==> src/rtl/arb_pkg.sv <==
// Shared types and defaults for the round-robin arbiter.
package arb_pkg;

  typedef enum logic {ARB_IDLE, ARB_BUSY} arb_state_e;

  localparam int unsigned ARB_N_DEF        = 4;
  localparam int unsigned ARB_MAX_HOLD_DEF = 16;
  localparam int unsigned ARB_N_MAX        = 16;
  localparam int unsigned ARB_IDW_MAX      = 4;

  // Binary index of a one-hot vector (zero for an all-zero vector).
  function automatic logic [ARB_IDW_MAX-1:0] onehot2idx(input logic [ARB_N_MAX-1:0] oh);
    logic [ARB_IDW_MAX-1:0] idx;
    idx = '0;
    for (int i = 0; i < int'(ARB_N_MAX); i++) begin
      if (oh[i]) idx = idx | ARB_IDW_MAX'(i);
    end
    return idx;
  endfunction

endpackage

==> src/rtl/masked_prio_enc.sv <==
// Rotating-priority encoder: lowest set request at or above ptr, else wrap
// to the lowest set request below ptr.
module masked_prio_enc
  import arb_pkg::*;
#(
  parameter int unsigned N   = ARB_N_DEF,
  parameter int unsigned IDW = $clog2(N)
) (
  input  logic [N-1:0]   req,
  input  logic [IDW-1:0] ptr,
  output logic [N-1:0]   win,
  output logic [IDW-1:0] idx,
  output logic           any
);

  logic found;

  always_comb begin
    win   = '0;
    found = 1'b0;
    for (int i = 0; i < int'(N); i++) begin
      if (!found && req[i] && (i >= int'(ptr))) begin
        win[i] = 1'b1;
        found  = 1'b1;
      end
    end
    // Nothing at or above ptr: the first hit now is necessarily below ptr.
    for (int i = 0; i < int'(N); i++) begin
      if (!found && req[i]) begin
        win[i] = 1'b1;
        found  = 1'b1;
      end
    end
  end

  assign any = |req;
  assign idx = IDW'(onehot2idx(ARB_N_MAX'(win)));

endmodule

==> src/rtl/rr_arbiter.sv <==
// Round-robin arbiter with hold-until-release grants.
// Optional tenure limit enabled by defining ARB_HOLD_LIMIT_EN.
module rr_arbiter
  import arb_pkg::*;
#(
  parameter int unsigned N        = ARB_N_DEF,
  parameter int unsigned IDW      = $clog2(N),
  parameter int unsigned MAX_HOLD = ARB_MAX_HOLD_DEF
) (
  input  logic           clk,
  input  logic           reset_n,
  input  logic [N-1:0]   req,
  output logic [N-1:0]   gnt,
  output logic [IDW-1:0] gnt_id,
  output logic           gnt_valid,
  output logic           expired
);

  if (N < 2 || N > ARB_N_MAX || MAX_HOLD < 2) begin : g_bad_cfg
    $error("rr_arbiter: unsupported N or MAX_HOLD");
  end

  arb_state_e     state_q, state_d;
  logic [IDW-1:0] ptr_q, ptr_d;
  logic [N-1:0]   gnt_d;
  logic [IDW-1:0] gnt_id_d;
  logic           busy, rel, revoke, new_grant;
  logic [IDW-1:0] nxt_ptr;
  logic [N-1:0]   enc_req;
  logic [IDW-1:0] enc_ptr;
  logic [N-1:0]   enc_win;
  logic [IDW-1:0] enc_idx;
  logic           enc_any;

  assign busy    = (state_q == ARB_BUSY);
  assign rel     = busy && !req[gnt_id];
  assign nxt_ptr = (gnt_id == IDW'(N - 1)) ? '0 : gnt_id + IDW'(1);

  // In BUSY the encoder only matters for a handoff, which excludes the owner.
  assign enc_req = busy ? (req & ~gnt) : req;
  assign enc_ptr = busy ? nxt_ptr : ptr_q;

  masked_prio_enc #(.N(N), .IDW(IDW)) u_enc (
    .req (enc_req),
    .ptr (enc_ptr),
    .win (enc_win),
    .idx (enc_idx),
    .any (enc_any)
  );

  always_ff @(posedge clk or negedge reset_n) begin
    if (!reset_n) begin
      state_q   <= ARB_IDLE;
      ptr_q     <= '0;
      gnt       <= '0;
      gnt_id    <= '0;
      gnt_valid <= 1'b0;
    end else begin
      state_q   <= state_d;
      ptr_q     <= ptr_d;
      gnt       <= gnt_d;
      gnt_id    <= gnt_id_d;
      gnt_valid <= |gnt_d;
    end
  end

  always_comb begin
    state_d   = state_q;
    ptr_d     = ptr_q;
    gnt_d     = gnt;
    gnt_id_d  = gnt_id;
    new_grant = 1'b0;
    case (state_q)
      ARB_IDLE: begin
        if (enc_any) begin
          gnt_d     = enc_win;
          gnt_id_d  = enc_idx;
          state_d   = ARB_BUSY;
          new_grant = 1'b1;
        end
      end
      ARB_BUSY: begin
        if (rel || revoke) begin
          ptr_d = nxt_ptr;
          if (enc_any) begin
            gnt_d     = enc_win;
            gnt_id_d  = enc_idx;
            new_grant = 1'b1;
          end else begin
            gnt_d    = '0;
            gnt_id_d = '0;
            state_d  = ARB_IDLE;
          end
        end
      end
      default: begin
        gnt_d    = '0;
        gnt_id_d = '0;
        state_d  = ARB_IDLE;
      end
    endcase
  end

`ifdef ARB_HOLD_LIMIT_EN
  localparam int unsigned CW = $clog2(MAX_HOLD);

  logic [CW-1:0] hold_cnt;

  // A genuine release on the last counted cycle wins over revocation.
  assign revoke = busy && req[gnt_id] && (hold_cnt == CW'(MAX_HOLD - 1));

  always_ff @(posedge clk or negedge reset_n) begin
    if (!reset_n) begin
      hold_cnt <= '0;
      expired  <= 1'b0;
    end else begin
      expired <= revoke;
      if (new_grant)   hold_cnt <= '0;
      else if (busy)   hold_cnt <= hold_cnt + CW'(1);
    end
  end
`else
  assign revoke  = 1'b0;
  assign expired = 1'b0;
`endif

endmodule

==> config.mk <==
export PLATFORM = asap7
export DESIGN_NAME = rr_arbiter
export DESIGN_NICKNAME = d
export VERILOG_FILES = /design/src/rtl/arb_pkg.sv /design/src/rtl/masked_prio_enc.sv /design/src/rtl/rr_arbiter.sv
export SDC_FILE = /design/constraint.sdc
export NUM_CORES = 1
export LEC_CHECK = 0
export BUFFER_PORTS_ARGS = -buffer_cell BUFx3_ASAP7_75t_R
export CAP_MARGIN = 10
export CELL_PAD_IN_SITES_DETAIL_PLACEMENT = 0
export CELL_PAD_IN_SITES_GLOBAL_PLACEMENT = 1
export CORE_AREA = 1 1 7.9 8.1
export CORNER = BC
export CTS_BUF_LIST = BUFx4_ASAP7_75t_R
export DETAILED_ROUTE_END_ITERATION = 6
export DIE_AREA = 0 0 8.9 9.1
export PLACE_DENSITY_LB_ADDON = 0.1
export SYNTH_ARGS = -nofsm -noshare
export SYNTH_HDL_FRONTEND = slang
export SYNTH_SLANG_ARGS = --single-unit
export TNS_END_PERCENT = 10
==> constraint.sdc <==
# times in ps, capacitances in fF
create_clock -name clk -period 349 [get_ports clk]
set_input_delay 69.8 -clock clk [delete_from_list [all_inputs] [get_ports clk]]
set_output_delay 69.8 -clock clk [all_outputs]
set_load 1 [all_outputs]
==> results of run 1 <==
cell usage in the layout (no fill, tap or decap), types with 2 or more instances in the layout:
master	synthesis	routed
AND3x1_ASAP7_75t_R	4	4
AND2x2_ASAP7_75t_R	3	3
AOI21x1_ASAP7_75t_R	2	2
AO21x1_ASAP7_75t_R	5	5
BUFx3_ASAP7_75t_R	0	12
TIEHIx1_ASAP7_75t_R	1	10
NAND2x1_ASAP7_75t_R	6	6
AO22x1_ASAP7_75t_R	2	2
AOI22x1_ASAP7_75t_R	2	2
NOR2x1_ASAP7_75t_R	10	10
OAI21x1_ASAP7_75t_R	4	4
OR5x1_ASAP7_75t_R	2	2
BUFx4_ASAP7_75t_R	0	3
OA21x2_ASAP7_75t_R	5	5
OR3x1_ASAP7_75t_R	5	5
AND2x4_ASAP7_75t_R	2	2
OA31x2_ASAP7_75t_R	2	2
AO32x1_ASAP7_75t_R	2	2
DFFASRHQNx1_ASAP7_75t_R	10	10
AND4x1_ASAP7_75t_R	3	3
INVx2_ASAP7_75t_R	2	3
AOI221x1_ASAP7_75t_R	2	2
AO221x1_ASAP7_75t_R	2	2
AO21x2_ASAP7_75t_R	2	2
INVx1_ASAP7_75t_R	12	12
worst min path at each step:
stage / endpoint / depth (start not counted)
floorplan: gnt_id[0] / 2
global placement: gnt[3] / 2
detailed placement: gnt[3] / 2
CTS: gnt[1] / 1
global route: gnt_valid / 1
finish: gnt[1] / 1
metal layers:
layer	vias up	routed length, µm	track usage [%]
M7	-	0	0
M1	401	-	-
M5	0	7	0.775
M4	11	17	1.80
M2	569	118	10.2
M3	55	160	11.0
M6	0	0	0
flip-flops by register name (all words and copies together), names as in the netlist:
signal / flops
gnt_id: 2
ptr_q: 2
busy: 1
gnt_valid: 1
gnt: 4
cell type report:
class,count,area share [%]
multi-input cells,73,50.7
tie cells,11,2.98
flip-flops and latches,10,23.5
well taps,52,9.40
clock buffers,3,1.90
inverters,15,4.61
repair buffers,12,6.51
clock inverters,1,0.362
report_power, final:
group,switching [mW],total [mW],internal [mW]
combinational,0.139,0.270,0.131
sequential,0.0342,0.104,0.0699
clock,0.0164,0.0378,0.0214
metrics by stage:
stage / hold WS [ps] / total power [mW] / std cells / worst slack (ps)
floorplan: 50.8 / 0.356 / 117 / 122
global placement: 61.1 / 0.379 / 173 / 105
detailed placement: 60.4 / 0.376 / 173 / 103
CTS: 29.4 / 0.415 / 177 / 100
global route: 29.8 / 0.431 / 177 / 91.9
finish: 29.4 / 0.412 / 177 / 100
synth_stat cells (2+ instances only):
cell type,instances,area (µm²)
AND2x2_ASAP7_75t_R,3,0.262
AO221x1_ASAP7_75t_R,2,0.292
BUFx6f_ASAP7_75t_R,5,0.729
AOI21x1_ASAP7_75t_R,2,0.233
NAND2x1_ASAP7_75t_R,6,0.525
AOI221x1_ASAP7_75t_R,2,0.408
OA31x2_ASAP7_75t_R,2,0.437
AND2x4_ASAP7_75t_R,2,0.292
AO32x1_ASAP7_75t_R,2,0.233
INVx2_ASAP7_75t_R,2,0.117
OR3x1_ASAP7_75t_R,5,0.437
AO21x2_ASAP7_75t_R,2,0.204
AND4x1_ASAP7_75t_R,3,0.306
AND3x1_ASAP7_75t_R,4,0.350
NOR2x1_ASAP7_75t_R,10,0.875
BUFx4f_ASAP7_75t_R,2,0.233
INVx1_ASAP7_75t_R,12,0.525
AO22x1_ASAP7_75t_R,2,0.262
OA21x2_ASAP7_75t_R,5,0.510
DFFASRHQNx1_ASAP7_75t_R,10,3.79
OAI21x1_ASAP7_75t_R,4,0.467
OR5x1_ASAP7_75t_R,2,0.233
AO21x1_ASAP7_75t_R,5,0.437
AOI22x1_ASAP7_75t_R,2,0.292
logic make-up (layout without fill, tap and decap cells):
family          Yosys count  after routing
simple gates             39             39
compound gates           33             33
buf+inv                  23             31
flops                    10             10
other cells               2             11
xor+xnor                  1              1
==> impl_metrics.tcl, run 1 <==
set metrics [dict create \
    status "complete, no violations" \
    worstRegToRegCells 6 \
    htree_num_levels 1 \
    tritoncts_clock_tree "built" \
    yosys.cell_types.count 36 \
    worstReg2RegEnd "gnt_valid" \
    power.static_leakage_nw 7.70 \
    source_of_the_critical_timing_path "busy" \
    cts-resized-gates 0 \
    timing.critical_path.slowest_stage_cell "DFFASRHQNx1_ASAP7_75t_R" \
    number_of_buffers_created_by_cts 3 \
    drt.antenna.violating_nets 0 \
    multi_input_comb_area_um2 8.18 \
    final_max_tran_viols 0 \
    ys_warn_count 1 \
    die_x_um 8.90 \
    ios 14 \
    yosys_most_used_dff "DFFASRHQNx1_ASAP7_75t_R" \
    weighted_congestion_at_the_end_of_routability_driven_global_placement 0.506 \
    timing.critical_path.fanout_max 16 \
    finalSetupViolCount 0 \
    synth-compound-area-share_pct 30.9 \
    timing.critical_path.depth 6 \
    synth_comb_area_leader "compound AO/OA/AOI/OAI gates" \
    postRouteWirelength_um 303 \
    vias 1036 \
    cts.hold.buffers_added 0 \
    cp_max_stage_delay_ps 81 \
    synthesis.area_um2 13.8 \
    grt_start_max_net_pins 17 \
    final_design_area_no_fill_um2 16.1 \
    post-cts-setup-buffer-count 0 \
    postSynthRegisterBits 10 \
    die_area_um2 81.0 \
    startpoint_class "register" \
    worst-endpoint-arrival_ps 271 \
    seq_area_um2 3.79 \
    slew_headroom_pct 68.6 \
    cp_top_family "compound AO/OA/AOI/OAI gates" \
    grt_pass1_vias 973 \
    clk_transition_reported_paths_ps 12 \
    crit_type "reg2reg" \
    cp_data_required_time_ps 371 \
    synth-seq-area-share_pct 27.4 \
    area_delta_synth_final_pct 16.5 \
    share_of_final_layout_standard_cells_stronger_than_drive_strength_1_pct 31.2 \
    power.density_mw_per_mm2 25500 \
    floorplan.initialDensity_pct 28.7 \
    detail_route.iter0.violations 58 \
    timing.setup.tns_ps 0 \
    fmax_mhz 4020 \
    post_layout_minimum_cycle_time_ps 249 \
    floorplan.core_area_um2 48.1 \
    worst_hold_path_type "in2async" \
    crit_path_cell_trace "INVx2 > AND2x2 > AO221x1 > AO32x1 > AOI221x1 > NAND3x1" \
    viasPerCell 5.85 \
    worst_slew_pin_slew_ps 101 \
    crit_path_end_kind "register" \
    number_of_sinks_on_the_clock_net 10 \
    rows 26 \
    grt_setup_unrepaired "false" \
    final_period_utilization_pct 71.3 \
    path_buf_inv 1 \
    synth_xor_area_share_pct 1.16 \
    grt_remaining_overflow 0 \
    critical_path.endpoint "gnt_valid" \
    max-cap-violations 0 \
    ff2ff_setup_slack_ps 100 \
    dpl_cell_area_um2 15.8 \
    detail_placement_hpwl_um 250 \
    postSynth.asyncResetShare_pct 100 \
    drc_viols 0 \
    vdd.ir_drop.worst_v 0.00369 \
    hold_viol 0 \
    synth-adder-area-share_pct 0 \
    first_pass_iters 2 \
    finalNetCount 132 \
    final_util_pct 33.5 \
    worst_clock_skew_ps 1.46 \
    numPortBuffers 12 \
    netlist_instances 108 \
    routedWlPerCell_um 1.71 \
    syn_avg_cell_area_um2 0.128 \
    die-height_um 9.10 \
    grt_overall_usage_pct 4.96 \
    wire_length_of_the_first_global_routing_pass_um 483 \
    clock_tree.root_cell "BUFx4_ASAP7_75t_R" \
    synth_simple_gate_area_share_pct 27.1 \
    cts_buffer_depth 2 \
    ff_to_ff_start "busy" \
    nFillCells 261 \
    insertion_delay_ps 36 \
    antennaDiodeCount 0 \
]
Power figures use the tool's default switching activity.
==> inputs of run 2 (changes only) <==
==> constraint.sdc (replaced) <==
# times in ps, capacitances in fF
create_clock -name clk -period 250 [get_ports clk]
set_input_delay 50 -clock clk [delete_from_list [all_inputs] [get_ports clk]]
set_output_delay 50 -clock clk [all_outputs]
set_load 1 [all_outputs]
==> run 2 against run 1 <==
Against the previous run:
- power is 43% higher
- sequential power is 24% higher
- core utilization is 0.73 points higher
- register-to-register slack worse by 70 ps
- clock skew is 0.36 ps lower
- non-clock buffer count is 4 higher
- via count is 2.7% higher
- cell count is 2.3% higher
- flip-flop and latch count stayed put
- critical endpoint unchanged
==> impl_metrics.tcl, run 2 (synthesized netlist as in run 1, its figures left out) <==
set metrics [dict create \
    timing.critical_path.fanout_max 8 \
    postRouteWirelength_um 297 \
    cts_buffer_depth 2 \
    post_layout_minimum_cycle_time_ps 220 \
    layout_top_registers "gnt: 4 flops, gnt_id: 2 flops, ptr_q: 2 flops" \
    pwr-share-seq_pct 22.0 \
    antennaDiodeCount 0 \
    worst_hold_path_type "in2async" \
    cp_data_required_time_ps 272 \
    weighted_congestion_at_the_end_of_routability_driven_global_placement 0.510 \
    mostFrequentLayoutCell "BUFx3_ASAP7_75t_R" \
    m3RoutedLength_um 147 \
    finalNetCount 136 \
    detail_placement_hpwl_um 248 \
    report.power.total_mw 0.588 \
    number_of_sinks_on_the_clock_net 10 \
    pwr-share-comb_pct 68.9 \
    die_x_um 8.90 \
    fmax_mhz 4550 \
    startpoint_class "register" \
    area_delta_synth_final_pct 19.1 \
    crit_path_end_kind "register" \
    htree_num_levels 1 \
    viasPerCell 5.88 \
    number_of_buffers_created_by_cts 3 \
    cts-resized-gates 0 \
    clock_tree.root_cell "BUFx4_ASAP7_75t_R" \
    final_design_area_no_fill_um2 16.5 \
    share_of_final_layout_standard_cells_stronger_than_drive_strength_1_pct 33.3 \
    die_area_um2 81.0 \
    nFillCells 260 \
    floorplan.initialDensity_pct 28.7 \
    hold_viol 0 \
    power.internal_mw 0.320 \
    power.static_leakage_nw 8.01 \
    fin_cells 181 \
    grt_remaining_overflow 0 \
    drc_viols 0 \
    die-height_um 9.10 \
    multi_input_comb_area_um2 8.18 \
    netSwitchingFraction_pct 45.6 \
    post_place_cells 177 \
    post-place-ws_ps 32.0 \
    worst-endpoint-arrival_ps 242 \
    status "complete, no violations" \
    m4_length_um 18 \
    top_layer "M5" \
    m2Wirelength_um 121 \
    timing.setup.tns_ps 0 \
    max-cap-violations 0 \
    first_pass_iters 3 \
    p_clk_share_pct 9.1 \
    worst_clock_skew_ps 1.09 \
    worstRegToRegCells 7 \
    layout.cells.most_common_list "BUFx3_ASAP7_75t_R, INVx1_ASAP7_75t_R, NOR2x1_ASAP7_75t_R, DFFASRHQNx1_ASAP7_75t_R, TIEHIx1_ASAP7_75t_R" \
    grt_pass1_vias 970 \
    finalSetupViolCount 0 \
    drt.antenna.violating_nets 0 \
    slew_headroom_pct 84.1 \
    cts.hold.buffers_added 0 \
    seq_area_um2 3.79 \
    tritoncts_clock_tree "built" \
    crit_type "reg2reg" \
    grt_start_max_net_pins 11 \
    numPortBuffers 12 \
    post-cts-setup-buffer-count 0 \
    final_worst_hold_slack_ps 8.36 \
    vias 1064 \
    largest_register_ff_count 4 \
    dpl_cell_area_um2 16.1 \
    rows 26 \
    final_max_tran_viols 0 \
    registers.top_by_ff_count "gnt" \
    clk_transition_reported_paths_ps 12 \
    final_util_pct 34.2 \
    final_period_utilization_pct 88.0 \
    wire_length_of_the_first_global_routing_pass_um 466 \
    insertion_delay_ps 36 \
    power.density_mw_per_mm2 35700 \
    detail_route.iter0.violations 24 \
    ios 14 \
    grt_overall_usage_pct 4.75 \
    worst_slew_pin_slew_ps 50.8 \
    vdd.ir_drop.worst_v 0.00544 \
    grt_setup_unrepaired "false" \
    setup_ws_ps 30.1 \
    floorplan.core_area_um2 48.1 \
    routedWlPerCell_um 1.64 \
    p_switching_mw 0.268 \
]
## run 2: cell count changes in the layout (fill, tap and decap cells not counted)
cell	before	now
BUFx3_ASAP7_75t_R	12	16
## run 2: worst max-delay path, stage by stage, from the launching register on
cell and delay, ps:
DFFASRHQNx1_ASAP7_75t_R 39, BUFx3_ASAP7_75t_R 22, AND2x4_ASAP7_75t_R 20, AO21x2_ASAP7_75t_R 22
AO22x1_ASAP7_75t_R 29, OR5x1_ASAP7_75t_R 29, OA211x2_ASAP7_75t_R 30, NAND3x1_ASAP7_75t_R 10
## run 2: path summary, 6_finish.rpt
kind | from | endpoint | slack, ps
worst max-delay path | gnt_id[0] | gnt_valid | 30
worst min-delay path | reset_n | gnt_id[0] | 8
worst max register to register | gnt_id[0] | gnt_valid | 30
worst min register to register | gnt_id[0] | gnt_id[0] | 56
max in group asynchronous | reset_n | ptr_q[1] | 230
min in group clk | req[1] | gnt_id[0] | 47
## run 2: layout make-up
cell class	instances	area share, %
multi-input combinational	73	49.6
sequential	10	23.0
tap	52	9.20
timing repair buffer	16	8.50
inverter	15	4.51
tie	11	2.92
clock buffer	3	1.86
clock inverter	1	0.354
## run 2: routing by layer
metal  up-vias  GRT usage (%)
M1         409              -
M2         592           10.5
M3          52           9.71
M4          11           1.64
M5           0           1.11
M6           0              0
M7           -              0
## run 2: power groups by stage
stage | Clock (mW) | Combinational [mW] | Sequential [mW]
finish | 0.0535 | 0.406 | 0.129
detailed placement | 0 | 0.407 | 0.130
global route | 0.0558 | 0.425 | 0.131
floorplan | 0 | 0.378 | 0.119
global placement | 0 | 0.412 | 0.131
CTS | 0.0542 | 0.408 | 0.129
